===== config.mk =====
export PLATFORM = asap7
export DESIGN_NAME = mul_div_unit_flat
export DESIGN_NICKNAME = d
export VERILOG_FILES = /design/src/rtl/mul_div_unit_pkg.sv /design/src/rtl/mul_div_unit_if.sv /design/src/rtl/mul_div_unit_step.sv /design/src/rtl/mul_div_unit.sv /design/src/flat_wrapper.sv
export SDC_FILE = /design/constraint.sdc
export NUM_CORES = 1
export LEC_CHECK = 0
export BUFFER_PORTS_ARGS = -buffer_cell BUFx2_ASAP7_75t_R
export CORE_MARGIN = 1
export CORE_UTILIZATION = 65
export CORNER = BC
export CTS_CLUSTER_SIZE = 24
export DETAILED_ROUTE_END_ITERATION = 6
export GPL_ROUTABILITY_DRIVEN = 0
export HOLD_SLACK_MARGIN = 8.0
export PLACE_DENSITY = 0.86
export SETUP_SLACK_MARGIN = 20.0
export SLEW_MARGIN = 20
export SYNTH_ARGS = -nofsm -noshare
export SYNTH_HDL_FRONTEND = slang
export SYNTH_SLANG_ARGS = --single-unit

===== constraint.sdc =====
# times in ps, capacitances in fF
create_clock -name CLK -period 1135 [get_ports CLK]
set_clock_uncertainty 10 [all_clocks]
set_input_delay 170.25 -clock CLK [delete_from_list [all_inputs] [get_ports CLK]]
set_output_delay 170.25 -clock CLK [all_outputs]
set_load 0.5 [all_outputs]

===== src/rtl/mul_div_unit_pkg.sv =====
// mul_div_unit_pkg: shared definitions for the RV32M multiply/divide unit.
//   - MD_XLEN      : operand/result width (only 32 is supported)
//   - ALU_MUL..ALU_REMU : 5-bit ALU opcodes emitted by decode for M-extension ops
//   - md_state_t   : controller state encoding
//   - cond_neg32() : two's-complement negate when a flag is set
package mul_div_unit_pkg;

    localparam int MD_XLEN = 32;

    localparam logic [4:0] ALU_MUL    = 5'b01000;
    localparam logic [4:0] ALU_MULH   = 5'b01001;
    localparam logic [4:0] ALU_MULHU  = 5'b01010;
    localparam logic [4:0] ALU_MULHSU = 5'b01011;
    localparam logic [4:0] ALU_DIV    = 5'b01100;
    localparam logic [4:0] ALU_DIVU   = 5'b01101;
    localparam logic [4:0] ALU_REM    = 5'b01110;
    localparam logic [4:0] ALU_REMU   = 5'b01111;

    typedef enum logic [1:0] {
        IDLE    = 2'd0,
        CALC    = 2'd1,
        FIX     = 2'd2,
        SPECIAL = 2'd3
    } md_state_t;

    function automatic logic [MD_XLEN-1:0] cond_neg32(input logic neg,
                                                      input logic [MD_XLEN-1:0] v);
        return neg ? (~v + 1'b1) : v;
    endfunction

endpackage


===== src/rtl/mul_div_unit_if.sv =====
// mul_div_unit_if: request/response bundle between the EX pipeline and the
// multiply/divide unit.
//   master (pipeline): drives START, ALU_OPCODE, OPERAND1, OPERAND2, FLUSH;
//                      receives BUSY, DONE, RESULT
//   slave  (unit)    : the mirror image
interface mul_div_unit_if;
    import mul_div_unit_pkg::*;

    logic               START;
    logic [4:0]         ALU_OPCODE;
    logic [MD_XLEN-1:0] OPERAND1;
    logic [MD_XLEN-1:0] OPERAND2;
    logic               FLUSH;
    logic               BUSY;
    logic               DONE;
    logic [MD_XLEN-1:0] RESULT;

    modport master (
        output START, ALU_OPCODE, OPERAND1, OPERAND2, FLUSH,
        input  BUSY, DONE, RESULT
    );

    modport slave (
        input  START, ALU_OPCODE, OPERAND1, OPERAND2, FLUSH,
        output BUSY, DONE, RESULT
    );

endinterface


===== src/rtl/mul_div_unit_step.sv =====
// muldiv_step: one combinational radix-2 iteration on the shared 65-bit
// accumulator.
//   is_div  : 0 = shift-add multiply step, 1 = restoring divide step
//   acc_in  : multiply -> {partial product high (33b), multiplier remainder (32b)}
//             divide   -> {partial remainder (33b), dividend/quotient (32b)}
//   operand : multiplicand magnitude (multiply) or divisor magnitude (divide)
//   acc_out : accumulator after this iteration
module muldiv_step #(
    parameter int XLEN = 32
) (
    input  logic              is_div,
    input  logic [2*XLEN:0]   acc_in,
    input  logic [XLEN-1:0]   operand,
    output logic [2*XLEN:0]   acc_out
);
    logic [XLEN:0]   sum;
    logic [XLEN:0]   shifted;
    logic [XLEN+1:0] diff;

    always_comb begin
        sum     = acc_in[2*XLEN:XLEN] + (acc_in[0] ? {1'b0, operand} : '0);
        // Next dividend bit enters the remainder from the top of the low half.
        shifted = {acc_in[2*XLEN-1:XLEN], acc_in[XLEN-1]};
        diff    = {1'b0, shifted} - {2'b00, operand};
        acc_out = '0;
        if (!is_div) begin
            acc_out = {1'b0, sum, acc_in[XLEN-1:1]};
        end else if (!diff[XLEN+1]) begin
            acc_out = {diff[XLEN:0], acc_in[XLEN-2:0], 1'b1};
        end else begin
            acc_out = {shifted, acc_in[XLEN-2:0], 1'b0};
        end
    end
endmodule


===== src/rtl/mul_div_unit.sv =====
// mul_div_unit: iterative RV32M multiply/divide unit for the EX stage.
// Shift-add multiply and restoring divide on operand magnitudes, one bit per
// cycle, with sign correction in FIX. Divide-by-zero and signed overflow take
// a two-cycle SPECIAL path.
// Ports:
//   CLK   : clock, rising edge
//   RESET : asynchronous active-high reset
//   md    : mul_div_unit_if.slave (START/ALU_OPCODE/OPERAND1/OPERAND2/FLUSH in,
//           BUSY/DONE/RESULT out)
// Build option: define MULDIV_FAST_MUL_EN to compute multiplies with a
// single-cycle 33x33 signed multiplier (IDLE -> FIX, 2-cycle latency).
module mul_div_unit
    import mul_div_unit_pkg::*;
#(
    parameter int XLEN      = MD_XLEN,
    parameter int ITER_BITS = 5
) (
    input logic            CLK,
    input logic            RESET,
    mul_div_unit_if.slave  md
);
`ifdef MULDIV_FAST_MUL_EN
    localparam bit FAST_MUL = 1'b1;
`else
    localparam bit FAST_MUL = 1'b0;
`endif

    md_state_t              state;
    logic [ITER_BITS-1:0]   cnt;
    logic [2:0]             op;
    logic [2*XLEN:0]        acc;
    logic [XLEN-1:0]        opnd;
    logic                   neg_res;
    logic                   neg_rem;

    logic [2:0]             new_op;
    logic                   new_div, op_valid, a_signed, b_signed, a_neg, b_neg;
    logic [XLEN-1:0]        a_mag, b_mag, special_val;
    logic                   div_zero, div_ovf;
    logic [2*XLEN:0]        step_out;
    logic [2*XLEN-1:0]      prod_fix;
    logic [2*XLEN-1:0]      fast_prod;
    logic [XLEN-1:0]        fix_res;

    // Request decode; low three opcode bits index the M-extension operation.
    assign new_op   = md.ALU_OPCODE[2:0];
    assign op_valid = (md.ALU_OPCODE[4:3] == 2'b01);
    assign new_div  = new_op[2];
    // OPERAND1 signed for MUL/MULH/MULHSU/DIV/REM; OPERAND2 signed for MUL/MULH/DIV/REM.
    assign a_signed = (new_op == 3'b000) || (new_op == 3'b001) || (new_op == 3'b011) ||
                      (new_op == 3'b100) || (new_op == 3'b110);
    assign b_signed = (new_op == 3'b000) || (new_op == 3'b001) ||
                      (new_op == 3'b100) || (new_op == 3'b110);
    assign a_neg    = a_signed && md.OPERAND1[XLEN-1];
    assign b_neg    = b_signed && md.OPERAND2[XLEN-1];
    assign a_mag    = cond_neg32(a_neg, md.OPERAND1);
    assign b_mag    = cond_neg32(b_neg, md.OPERAND2);

    assign div_zero = new_div && (md.OPERAND2 == '0);
    assign div_ovf  = new_div && !new_op[0] && (md.OPERAND1 == 32'h8000_0000) &&
                      (md.OPERAND2 == 32'hFFFF_FFFF);
    // new_op[1] distinguishes remainder from quotient among divide opcodes.
    assign special_val = div_zero ? (new_op[1] ? md.OPERAND1 : 32'hFFFF_FFFF)
                                  : (new_op[1] ? 32'h0000_0000 : 32'h8000_0000);

`ifdef MULDIV_FAST_MUL_EN
    // 33x33 signed product; sign-extended to 64 bits so the low 64 are exact.
    logic [2*XLEN-1:0] fa64, fb64;
    assign fa64      = {{XLEN{a_signed && md.OPERAND1[XLEN-1]}}, md.OPERAND1};
    assign fb64      = {{XLEN{b_signed && md.OPERAND2[XLEN-1]}}, md.OPERAND2};
    assign fast_prod = fa64 * fb64;
`else
    assign fast_prod = '0;
`endif

    muldiv_step #(.XLEN(XLEN)) u_step (
        .is_div  (op[2]),
        .acc_in  (acc),
        .operand (opnd),
        .acc_out (step_out)
    );

    // Sign correction and output select used in FIX.
    always_comb begin
        prod_fix = neg_res ? (~acc[2*XLEN-1:0] + 1'b1) : acc[2*XLEN-1:0];
        fix_res  = '0;
        case (op)
            3'b000:                 fix_res = prod_fix[XLEN-1:0];
            3'b001, 3'b010, 3'b011: fix_res = prod_fix[2*XLEN-1:XLEN];
            3'b100, 3'b101:         fix_res = cond_neg32(neg_res, acc[XLEN-1:0]);
            default:                fix_res = cond_neg32(neg_rem, acc[2*XLEN-1:XLEN]);
        endcase
    end

    always_ff @(posedge CLK or posedge RESET) begin
        if (RESET) begin
            state     <= IDLE;
            cnt       <= '0;
            op        <= '0;
            acc       <= '0;
            opnd      <= '0;
            neg_res   <= 1'b0;
            neg_rem   <= 1'b0;
            md.BUSY   <= 1'b0;
            md.DONE   <= 1'b0;
            md.RESULT <= '0;
        end else begin
            md.DONE <= 1'b0;
            case (state)
                IDLE: begin
                    if (md.START && !md.FLUSH && op_valid) begin
                        op      <= new_op;
                        neg_res <= a_neg ^ b_neg;
                        neg_rem <= a_neg && new_div;
                        cnt     <= ITER_BITS'(XLEN - 1);
                        md.BUSY <= 1'b1;
                        if (div_zero || div_ovf) begin
                            // Special result parked in the low half for SPECIAL.
                            acc   <= {{(XLEN+1){1'b0}}, special_val};
                            state <= SPECIAL;
                        end else if (FAST_MUL && !new_div) begin
                            acc     <= {1'b0, fast_prod};
                            neg_res <= 1'b0;
                            state   <= FIX;
                        end else begin
                            acc   <= {{(XLEN+1){1'b0}}, new_div ? a_mag : b_mag};
                            opnd  <= new_div ? b_mag : a_mag;
                            state <= CALC;
                        end
                    end
                end
                CALC: begin
                    if (md.FLUSH) begin
                        state   <= IDLE;
                        md.BUSY <= 1'b0;
                    end else begin
                        acc <= step_out;
                        cnt <= cnt - 1'b1;
                        if (cnt == '0) state <= FIX;
                    end
                end
                FIX: begin
                    state   <= IDLE;
                    md.BUSY <= 1'b0;
                    if (!md.FLUSH) begin
                        md.RESULT <= fix_res;
                        md.DONE   <= 1'b1;
                    end
                end
                default: begin
                    state   <= IDLE;
                    md.BUSY <= 1'b0;
                    if (!md.FLUSH) begin
                        md.RESULT <= acc[XLEN-1:0];
                        md.DONE   <= 1'b1;
                    end
                end
            endcase
        end
    end
endmodule


===== src/flat_wrapper.sv =====
// flat-port wrapper written by rule: the top's interface ports become plain ports
module mul_div_unit_flat import mul_div_unit_pkg::*;
#(
    parameter int XLEN      = MD_XLEN,
    parameter int ITER_BITS = 5
)
  (CLK, RESET, md_START, md_ALU_OPCODE, md_OPERAND1, md_OPERAND2, md_FLUSH, md_BUSY, md_DONE, md_RESULT);
  mul_div_unit_if md_i ();
  input logic CLK;
  input logic RESET;
  input wire logic [$bits(md_i.START)-1:0] md_START;
  input wire logic [$bits(md_i.ALU_OPCODE)-1:0] md_ALU_OPCODE;
  input wire logic [$bits(md_i.OPERAND1)-1:0] md_OPERAND1;
  input wire logic [$bits(md_i.OPERAND2)-1:0] md_OPERAND2;
  input wire logic [$bits(md_i.FLUSH)-1:0] md_FLUSH;
  output wire logic [$bits(md_i.BUSY)-1:0] md_BUSY;
  output wire logic [$bits(md_i.DONE)-1:0] md_DONE;
  output wire logic [$bits(md_i.RESULT)-1:0] md_RESULT;
  assign md_i.START = md_START;
  assign md_i.ALU_OPCODE = md_ALU_OPCODE;
  assign md_i.OPERAND1 = md_OPERAND1;
  assign md_i.OPERAND2 = md_OPERAND2;
  assign md_i.FLUSH = md_FLUSH;
  assign md_BUSY = md_i.BUSY;
  assign md_DONE = md_i.DONE;
  assign md_RESULT = md_i.RESULT;
  mul_div_unit #(.XLEN(XLEN), .ITER_BITS(ITER_BITS)) u_core (.CLK(CLK), .RESET(RESET), .md(md_i));
endmodule

==> results of run 1 <==
==> area by class of cell <==
type                       count  area, um2  area share, %
tie                          143       6.25           2.20
inverter                     155       6.87           2.41
tap                          150       4.37           1.54
timing repair buffer         115       8.63           3.03
clock inverter                10       1.12          0.394
clock buffer                  22       4.26           1.50
multi-input combinational   1784        199           69.9
sequential                   143       54.2           19.0
==> worst reg2reg max path, stage delays in order, from the launching register on <==
cell         delay, ps
DFFASRHQNx1         39
BUFx3               39
INVx2              139
AOI21x1             80
BUFx10              35
NOR2x1              75
AO21x1              49
AO221x1             22
OA211x2             31
AOI21x1             11
==> cell usage after synthesis (50+ instances only) <==
cell type / n
AND3x1: 81
INVx1: 153
OA21x2: 118
NAND2x1: 135
OR2x2: 54
OR3x1: 68
DFFASRHQNx1: 143
OA211x2: 112
XNOR2x2: 269
NOR2x1: 110
BUFx2: 184
AND2x2: 165
AO221x1: 50
AO21x1: 291
==> how the worst min path moves through the flow <==
stage | startpoint | to | depth (start not counted)
floorplan | u_core.md.RESULT[15] | u_core.md.RESULT[15] | 1
global placement | u_core.md.RESULT[8] | u_core.md.RESULT[8] | 1
detailed placement | u_core.md.RESULT[8] | u_core.md.RESULT[8] | 1
CTS | u_core.md.RESULT[8] | u_core.md.RESULT[8] | 1
global route | u_core.md.RESULT[31] | u_core.md.RESULT[31] | 1
finish | u_core.md.RESULT[31] | u_core.md.RESULT[31] | 1
==> placed cells by master (no fill, tap or decap), drive strengths merged, types with 4 or more instances in the layout <==
cell	count
AOI21	31
AND3	81
INV	164
AND4	41
OA31	11
MAJ	40
AO31	6
OR5	7
OR2	54
OAI21	40
NOR3	4
DFFASRHQN	143
NAND2	135
TIEHI	143
OA22	4
XOR2	29
OR3	68
BUF	137
OR4	21
AND2	165
AO22	15
OAI22	5
XNOR2	269
NOR2	111
OA211	112
AO222	5
OA21	118
AO221	50
AOI211	18
AO32	22
AO21	292
AND5	15
==> state kept, by name (all words and copies together), names as in the netlist <==
signal	cells
u_core.acc	65
u_core.cnt	5
u_core.md.BUSY	1
u_core.md.DONE	1
u_core.md.RESULT	32
u_core.neg_rem	1
u_core.neg_res	1
u_core.op	3
u_core.opnd	32
u_core.state	2
==> per-stage QoR <==
stage	std cells	hold WS, ps	setup slack, ps	total power, mW	cell area (um2)
floorplan	2415	28.0	608	1.63	280
global placement	2489	29.4	398	1.77	279
detailed placement	2490	29.9	385	1.78	279
CTS	2522	30.1	454	1.98	285
global route	2522	31.3	413	2.05	285
finish	2522	30.6	409	2.01	285
==> power by group through the flow <==
stage	sequential, mW	combinational, mW	clock, mW
6_report	0.442	1.37	0.196
2_1_floorplan	0.311	1.32	0
4_1_cts	0.435	1.35	0.196
5_1_grt	0.446	1.40	0.203
3_3_place_gp	0.437	1.33	0
3_5_place_dp	0.439	1.34	0
==> metal layers <==
metal / part of all wire, % / vias to the layer above / GRT usage (%)
M7: 0.053 / - / 0.0888
M6: 0 / 2 / 0
M5: 3.4 / 2 / 4.61
M4: 16 / 238 / 5.20
M3: 50 / 2489 / 35.9
M2: 30 / 12100 / 39.1
M1: - / 7985 / -
==> logic make-up (layout without fill, tap and decap cells) <==
logic type	Yosys count	in the layout	share of synthesized area [%]
flops	143	143	19.8
buf+inv	345	302	7.60
simple gates	704	704	23.2
compound gates	740	740	29.9
other cells	1	143	0.0160
xor+xnor	298	298	17.4
fa+ha+maj	42	42	2.06
==> flow_metrics.tcl, run 1 <==
set metrics [dict create \
    initial_core_util_pct 66.1 \
    final_util_pct 68.7 \
    synth_area_leaders "DFFASRHQNx1, XNOR2x2, AO21x1" \
    ys_warn_count 1 \
    min_path_type "reg -> reg" \
    drive_gt1_share_pct 41.0 \
    worst_ep_arrival_time_ps 765 \
    synthArstFlopShare_pct 100 \
    cts_tree "built" \
    drt_wl_total_um 7480 \
    rows 75 \
    synth_cell_types 46 \
    finalMaxSlewViolations 0 \
    netSwitchingFraction_pct 42.7 \
    wire_per_inst_um 2.97 \
    layout_min_cycle_time_ps 726 \
    critPathKind "in -> reg" \
    clock-sinks 143 \
    grt_pass1_vias 19500 \
    max_stage_delay_ps 124 \
    p_leak_nw 186 \
    first_pass_iters 6 \
    critPathCapture "u_core.opnd[15]" \
    root_buffer "BUFx4" \
    setup_viol 0 \
    syn_area_per_cell_um2 0.121 \
    ys_ff_latch 143 \
    power_density_mw_per_mm2 7050 \
    via_count 22800 \
    die-area_um2 508 \
    ys_seq_area_share_pct 19.8 \
    grt_pass1_wl_um 11000 \
    area_growth_syn_to_layout_pct 3.88 \
    critPathLaunch "md_ALU_OPCODE[2]" \
    fmax_mhz 1380 \
    path_cells "BUFx2, INVx1, OR4x1, NOR3x1, AO21x2, NOR2x2, INVx3, OA21x2" \
    nets 2434 \
    cp-end-kind "flop" \
    outcome "finished clean" \
    regToRegEndpoint "u_core.md.RESULT[7]" \
    rsz0062_at_grt "no" \
    die_h_um 22.5 \
    cp_max_fo 47 \
    cts_resized 0 \
    grt_overflow 0 \
    io_pins 107 \
    ctsLongestPathBuffers 2 \
    grt_max_degree 81 \
    insertion_delay_ps 70 \
    routed-wl-m4_um 1220 \
    crit_buf_inv 3 \
    start_kind "primary input" \
    post_cts.repair.setup_buffers 0 \
    num-fill-cells 2160 \
    yosysTopAreaCellShare_pct 19.8 \
    power_switching_mw 0.857 \
    r2r_slack_ps 589 \
    cpLargestDelayFamily "buffers and inverters" \
    synthCells 2273 \
    yosys.area.top_type "DFFASRHQNx1" \
    seqPwrFrac_pct 22.0 \
    drc 0 \
    clkPwrFrac_pct 9.7 \
    insertedDiodeCount 0 \
    slowest_stage "INVx1" \
    hpwl_um 5650 \
    synth_flop_cell "DFFASRHQNx1" \
    drv_cap 0 \
    internal-power_mw 1.15 \
    drtAntennaViolNets 0 \
    fp.coreArea_um2 414 \
    vias_per_cell 9.05 \
    power.share.combinational_pct 68.3 \
    setup_tns_ps 0 \
    max_slew.worst_pin.slew_ps 251 \
    die_w_um 22.5 \
    cts_max_level 4 \
    io_buffer_count 106 \
    hold_buffers 0 \
    r2r_start "u_core.op[2]" \
    slew_headroom_pct 21.7 \
    wl_m3_um 3740 \
    r2r_cells 9 \
    ir_drop_mv 2.48 \
    required_ps 1174 \
    path_clk_slew_ps 13 \
    drt_iter0_markers 771 \
    hold_viol_final 0 \
    numCtsBuffers 17 \
    fin_crit_sh_pct 64.0 \
    m2_length_um 2270 \
    synth_area_um2 274 \
    grt_usage_pct 17.4 \
    critical_path_cell_count 8 \
]
(Power assumes the default switching activity.)
==> run 2: changes to the inputs <==
--- a/config.mk
+++ b/config.mk
@@ -7,13 +7,13 @@
 export LEC_CHECK = 0
 export BUFFER_PORTS_ARGS = -buffer_cell BUFx2_ASAP7_75t_R
 export CORE_MARGIN = 1
-export CORE_UTILIZATION = 65
+export CORE_UTILIZATION = 57
 export CORNER = BC
 export CTS_CLUSTER_SIZE = 24
 export DETAILED_ROUTE_END_ITERATION = 6
 export GPL_ROUTABILITY_DRIVEN = 0
 export HOLD_SLACK_MARGIN = 8.0
-export PLACE_DENSITY = 0.86
+export PLACE_DENSITY = 0.8
 export SETUP_SLACK_MARGIN = 20.0
 export SLEW_MARGIN = 20
 export SYNTH_ARGS = -nofsm -noshare
==> constraint.sdc (replaced) <==
# times in ps, capacitances in fF
create_clock -name CLK -period 660 [get_ports CLK]
set_clock_uncertainty 10 [all_clocks]
set_input_delay 99 -clock CLK [delete_from_list [all_inputs] [get_ports CLK]]
set_output_delay 99 -clock CLK [all_outputs]
set_load 0.5 [all_outputs]
==> flow_metrics.tcl, run 2 (synthesis results as in run 1) <==
set metrics [dict create \
    outcome "finished clean" \
    grt_pass1_wl_um 11100 \
    crit_buf_inv 2 \
    first_pass_iters 6 \
    regArea_um2 54.2 \
    drtAntennaViolNets 0 \
    start_kind "primary input" \
    root_buffer "BUFx8" \
    m2_length_um 2430 \
    regToRegEndpoint "u_core.acc[32]" \
    hpwl_um 5770 \
    r2r_start "u_core.acc[38]" \
    hold_depth 1 \
    r2r_slack_ps 178 \
    fmax_mhz 1910 \
    slew_headroom_pct 26.8 \
    post_cts.repair.setup_buffers 0 \
    setup_tns_ps 0 \
    fin_crit_sh_pct 79.1 \
    hold_buffers 0 \
    numCtsBuffers 17 \
    drive_gt1_share_pct 41.1 \
    die-area_um2 573 \
    hold_viol_final 0 \
    largestRegisters "u_core.acc: 65 flops, u_core.md.RESULT: 32 flops, u_core.opnd: 32 flops" \
    initial_core_util_pct 58.0 \
    regMostFlops "u_core.acc" \
    path_cells "BUFx2, OR5x1, OR5x1, OR5x1, OR5x1, OR5x1, NOR2x1, AO21x2, NOR2x2, INVx3, AO21x1" \
    drc 0 \
    power_density_mw_per_mm2 12300 \
    critPathKind "in -> reg" \
    ctsLongestPathBuffers 2 \
    worst_ep_arrival_time_ps 554 \
    max_slew.worst_pin.slew_ps 234 \
    path_clk_slew_ps 10 \
    insertedDiodeCount 0 \
    drv_cap 0 \
    wire_per_inst_um 2.95 \
    p_total_mw 3.55 \
    cts_max_level 4 \
    cp_max_fo 39 \
    io_pins 107 \
    cpLargestDelayFamily "simple AND/OR/NAND/NOR gates" \
    nets 2438 \
    largest_reg_flops 65 \
    layout_commonest_cell "AO21x1" \
    multi_input_area_um2 199 \
    routed-wl-m4_um 1040 \
    wl_m3_um 3800 \
    cts_resized 0 \
    slowest_stage "NOR2x2" \
    cts_tree "built" \
    rows 80 \
    setup_viol 0 \
    drt_wl_total_um 7490 \
    die_h_um 23.9 \
    min_path_type "reg -> reg" \
    grt_overflow 0 \
    p_leak_nw 189 \
    clock-sinks 143 \
    die_w_um 23.9 \
    io_buffer_count 106 \
    crit_path_frequent_cell "OR5x1" \
    grt_pass1_vias 19600 \
    fp.coreArea_um2 472 \
    via_count 22800 \
    layout_min_cycle_time_ps 522 \
    required_ps 691 \
    cp-end-kind "flop" \
    hold_start "u_core.md.RESULT[31]" \
    finalMaxSlewViolations 0 \
    num-fill-cells 2456 \
    worstHoldEndpoint "u_core.md.RESULT[31]" \
    max_stage_delay_ps 61 \
    r2r_cells 10 \
    grt_usage_pct 15.5 \
    critical_path_cell_count 11 \
    area_growth_syn_to_layout_pct 4.92 \
    insertion_delay_ps 64 \
    grt_max_degree 74 \
    drt_iter0_markers 707 \
    final_cell_mix "AO21x1, XNOR2x2, AND2x2, INVx1" \
    ir_drop_mv 6.18 \
    vias_per_cell 8.98 \
    rsz0062_at_grt "no" \
]
[run 2: cell types whose count changed in the layout (fill, tap and decap cells not counted), sizes merged]
cell | before | now
BUF | 137 | 139
CKINVDC | 1 | 2
INV | 164 | 165
[run 2: layer usage]
layer  track usage, %  part of all wire, %  vias up
M1                  -                    -     7992
M2               35.7                   32    12400
M3               32.7                   51     2139
M4               3.44                   14      194
M5               3.25                  2.8        2
M6                  0                    0        2
M7              0.208                 0.13        -
[run 2: report_power, final]
group	internal, mW	leakage, nW	total [mW]	switching, mW
clock	0.269	6.85	0.442	0.173
sequential	0.455	16.5	0.770	0.316
combinational	1.33	165	2.34	1.00
[run 2: layout make-up]
| class | count | share of cell area (%) |
|---|---|---|
| Sequential cell | 143 | 18.9 |
| Inverter | 155 | 2.39 |
| Clock buffer | 20 | 2.05 |
| Tie cell | 143 | 2.18 |
| Clock inverter | 12 | 0.563 |
| Timing Repair Buffer | 119 | 3.14 |
| Tap cell | 160 | 1.62 |
| Multi-Input combinational cell | 1784 | 69.2 |
[run 2: per-stage QoR]
stage                     std cells  hold WS (ps)  setup slack, ps  instance area, um2  utilization (%)
after floorplan                2415          28.0              178                 280                -
after global placement         2503          29.3             99.3                 280             59.2
after detailed placement       2504          30.5             91.3                 280             59.3
after CTS                      2536          30.7              149                 288             60.9
after global routing           2536          31.7              132                 288             60.9
final                          2536          31.0              138                 288             60.9
[run 2: how the worst max path moves through the flow]
stage | startpoint | endpoint | slack (ps)
6_report | md_OPERAND1[3] | u_core.opnd[25] | 138
4_1_cts | md_OPERAND1[3] | u_core.opnd[25] | 149
5_1_grt | md_OPERAND1[3] | u_core.opnd[23] | 132
2_1_floorplan | u_core.acc[0] | u_core.acc[57] | 178
3_3_place_gp | md_OPERAND1[3] | u_core.opnd[15] | 99
3_5_place_dp | md_OPERAND1[3] | u_core.opnd[15] | 91
==> run 3: changes to the inputs <==
--- a/config.mk
+++ b/config.mk
@@ -7,13 +7,13 @@
 export LEC_CHECK = 0
 export BUFFER_PORTS_ARGS = -buffer_cell BUFx2_ASAP7_75t_R
 export CORE_MARGIN = 1
-export CORE_UTILIZATION = 57
+export CORE_UTILIZATION = 63
 export CORNER = BC
 export CTS_CLUSTER_SIZE = 24
 export DETAILED_ROUTE_END_ITERATION = 6
 export GPL_ROUTABILITY_DRIVEN = 0
 export HOLD_SLACK_MARGIN = 8.0
-export PLACE_DENSITY = 0.8
+export PLACE_DENSITY = 0.84
 export SETUP_SLACK_MARGIN = 20.0
 export SLEW_MARGIN = 20
 export SYNTH_ARGS = -nofsm -noshare
==> constraint.sdc (replaced) <==
# times in ps, capacitances in fF
create_clock -name CLK -period 528 [get_ports CLK]
set_clock_uncertainty 10 [all_clocks]
set_input_delay 79.2 -clock CLK [delete_from_list [all_inputs] [get_ports CLK]]
set_output_delay 79.2 -clock CLK [all_outputs]
set_load 0.5 [all_outputs]
==> flow_metrics.tcl, run 3 (synthesis results as in run 1) <==
set metrics [dict create \
    num-fill-cells 2211 \
    grt_max_degree 102 \
    fp.coreArea_um2 427 \
    via_count 23100 \
    p_total_mw 4.32 \
    die-area_um2 522 \
    grt_overflow 0 \
    largestRegisters "u_core.acc: 65 flops, u_core.md.RESULT: 32 flops, u_core.opnd: 32 flops" \
    numCtsBuffers 17 \
    cp_max_fo 39 \
    regMostFlops "u_core.acc" \
    fin_cells 2559 \
    wire_per_inst_um 2.93 \
    p_leak_nw 190 \
    cp-end-kind "flop" \
    wl_m3_um 3760 \
    power_density_mw_per_mm2 15000 \
    area_growth_syn_to_layout_pct 5.06 \
    min_path_type "in -> reg" \
    ir_drop_mv 5.76 \
    die_w_um 22.9 \
    rows 76 \
    initial_core_util_pct 64.2 \
    internal-power_mw 2.46 \
    critPathKind "in -> reg" \
    worst_ep_arrival_time_ps 517 \
    crit_buf_inv 2 \
    drv_cap 0 \
    hold_buffers 0 \
    seqPwrFrac_pct 19.9 \
    ctsLongestPathBuffers 2 \
    power_switching_mw 1.85 \
    largest_reg_flops 65 \
    vias_per_cell 9.02 \
    m2_length_um 2290 \
    grt_usage_pct 16.7 \
    setup_tns_ps 0 \
    path_clk_slew_ps 13 \
    rsz0062_at_grt "no" \
    clkPwrFrac_pct 9.4 \
    cts_tree "built" \
    io_buffer_count 106 \
    hold_viol_final 0 \
    place_ws_ps 3.56 \
    routed-wl-m4_um 1180 \
    final_cell_mix "AO21x1, XNOR2x2, AND2x2, INVx1" \
    hpwl_um 5750 \
    drt_iter0_markers 866 \
    first_pass_iters 7 \
    fin_crit_sh_pct 91.1 \
    slew_headroom_pct 25.8 \
    post_cts.repair.setup_buffers 0 \
    cpLargestDelayFamily "simple AND/OR/NAND/NOR gates" \
    netSwitchingFraction_pct 42.9 \
    io_pins 107 \
    crit_path_frequent_cell "OR5x1" \
    insertion_delay_ps 69 \
    worst_slack_ps 47.2 \
    root_buffer "BUFx4" \
    grt_pass1_vias 19800 \
    power.share.combinational_pct 70.8 \
    insertedDiodeCount 0 \
    drtAntennaViolNets 0 \
    finalMaxSlewViolations 0 \
    slowest_stage "INVx3" \
    cts_max_level 4 \
    grt_pass1_wl_um 11100 \
    layout_min_cycle_time_ps 481 \
    drive_gt1_share_pct 41.8 \
    setup_viol 0 \
    max_stage_delay_ps 51 \
    path_cells "BUFx2, OR5x1, OR5x1, OR5x1, OR5x1, OR5x1, NOR2x1, AO21x2, NOR2x2, INVx3, AO21x1" \
    layout_commonest_cell "AO21x1" \
    cts_resized 0 \
    drt_wl_total_um 7490 \
    r2r_slack_ps 86 \
    fmax_mhz 2080 \
    nets 2469 \
    drc 0 \
    required_ps 564 \
    start_kind "primary input" \
    max_slew.worst_pin.slew_ps 238 \
    die_h_um 22.9 \
    outcome "finished clean" \
    clock-sinks 143 \
    placed_cells 2527 \
]
==> run 3: final cells by class <==
type | instances | area, um2 | area share, %
multi-input cells | 1784 | 199 | 69.1
flip-flops and latches | 143 | 54.2 | 18.8
repair buffers | 150 | 11.8 | 4.10
inverters | 155 | 6.87 | 2.38
tie cells | 143 | 6.25 | 2.17
well taps | 152 | 4.43 | 1.54
clock buffers | 19 | 3.72 | 1.29
clock inverters | 13 | 1.66 | 0.577
==> run 3: per-stage QoR <==
stage                     hold slack (ps)  util [%]  area [um2]
after global placement               29.5      66.2         283
after detailed placement             30.1      66.2         283
after floorplan                      28.0         -         280
after CTS                            19.4      67.5         288
after global routing                 19.0      67.5         288
final                                23.5      67.5         288
==> run 3: power groups by stage <==
stage          logic (mW)  registers, mW  clock network [mW]
2_1_floorplan        2.84          0.669                   0
3_3_place_gp         2.97          0.849                   0
3_5_place_dp         3.00          0.854                   0
4_1_cts              3.01          0.846               0.406
5_1_grt              3.12          0.863               0.420
6_report             3.05          0.857               0.405
==> run 3: worst paths after layout <==
kind                                     startpoint              endpoint  depth (start not counted)
worst max-delay path                 md_OPERAND1[0]       u_core.opnd[26]                         11
worst min-delay path               md_ALU_OPCODE[0]          u_core.op[0]                          2
worst max register to register        u_core.acc[0]  u_core.md.RESULT[20]                         10
worst min register to register  u_core.md.RESULT[6]   u_core.md.RESULT[6]                          1
max in group asynchronous                     RESET        u_core.acc[26]                          3
min in group asynchronous                     RESET  u_core.md.RESULT[19]                          2
==> run 3: per-layer routing <==
layer	track usage, %	up-vias	share of wire, %
M5	4.03	9	3.4
M3	35.2	2412	50
M6	0	0	0.067
M7	0	-	0
M2	36.7	12400	31
M1	-	8054	-
M4	5.17	252	16
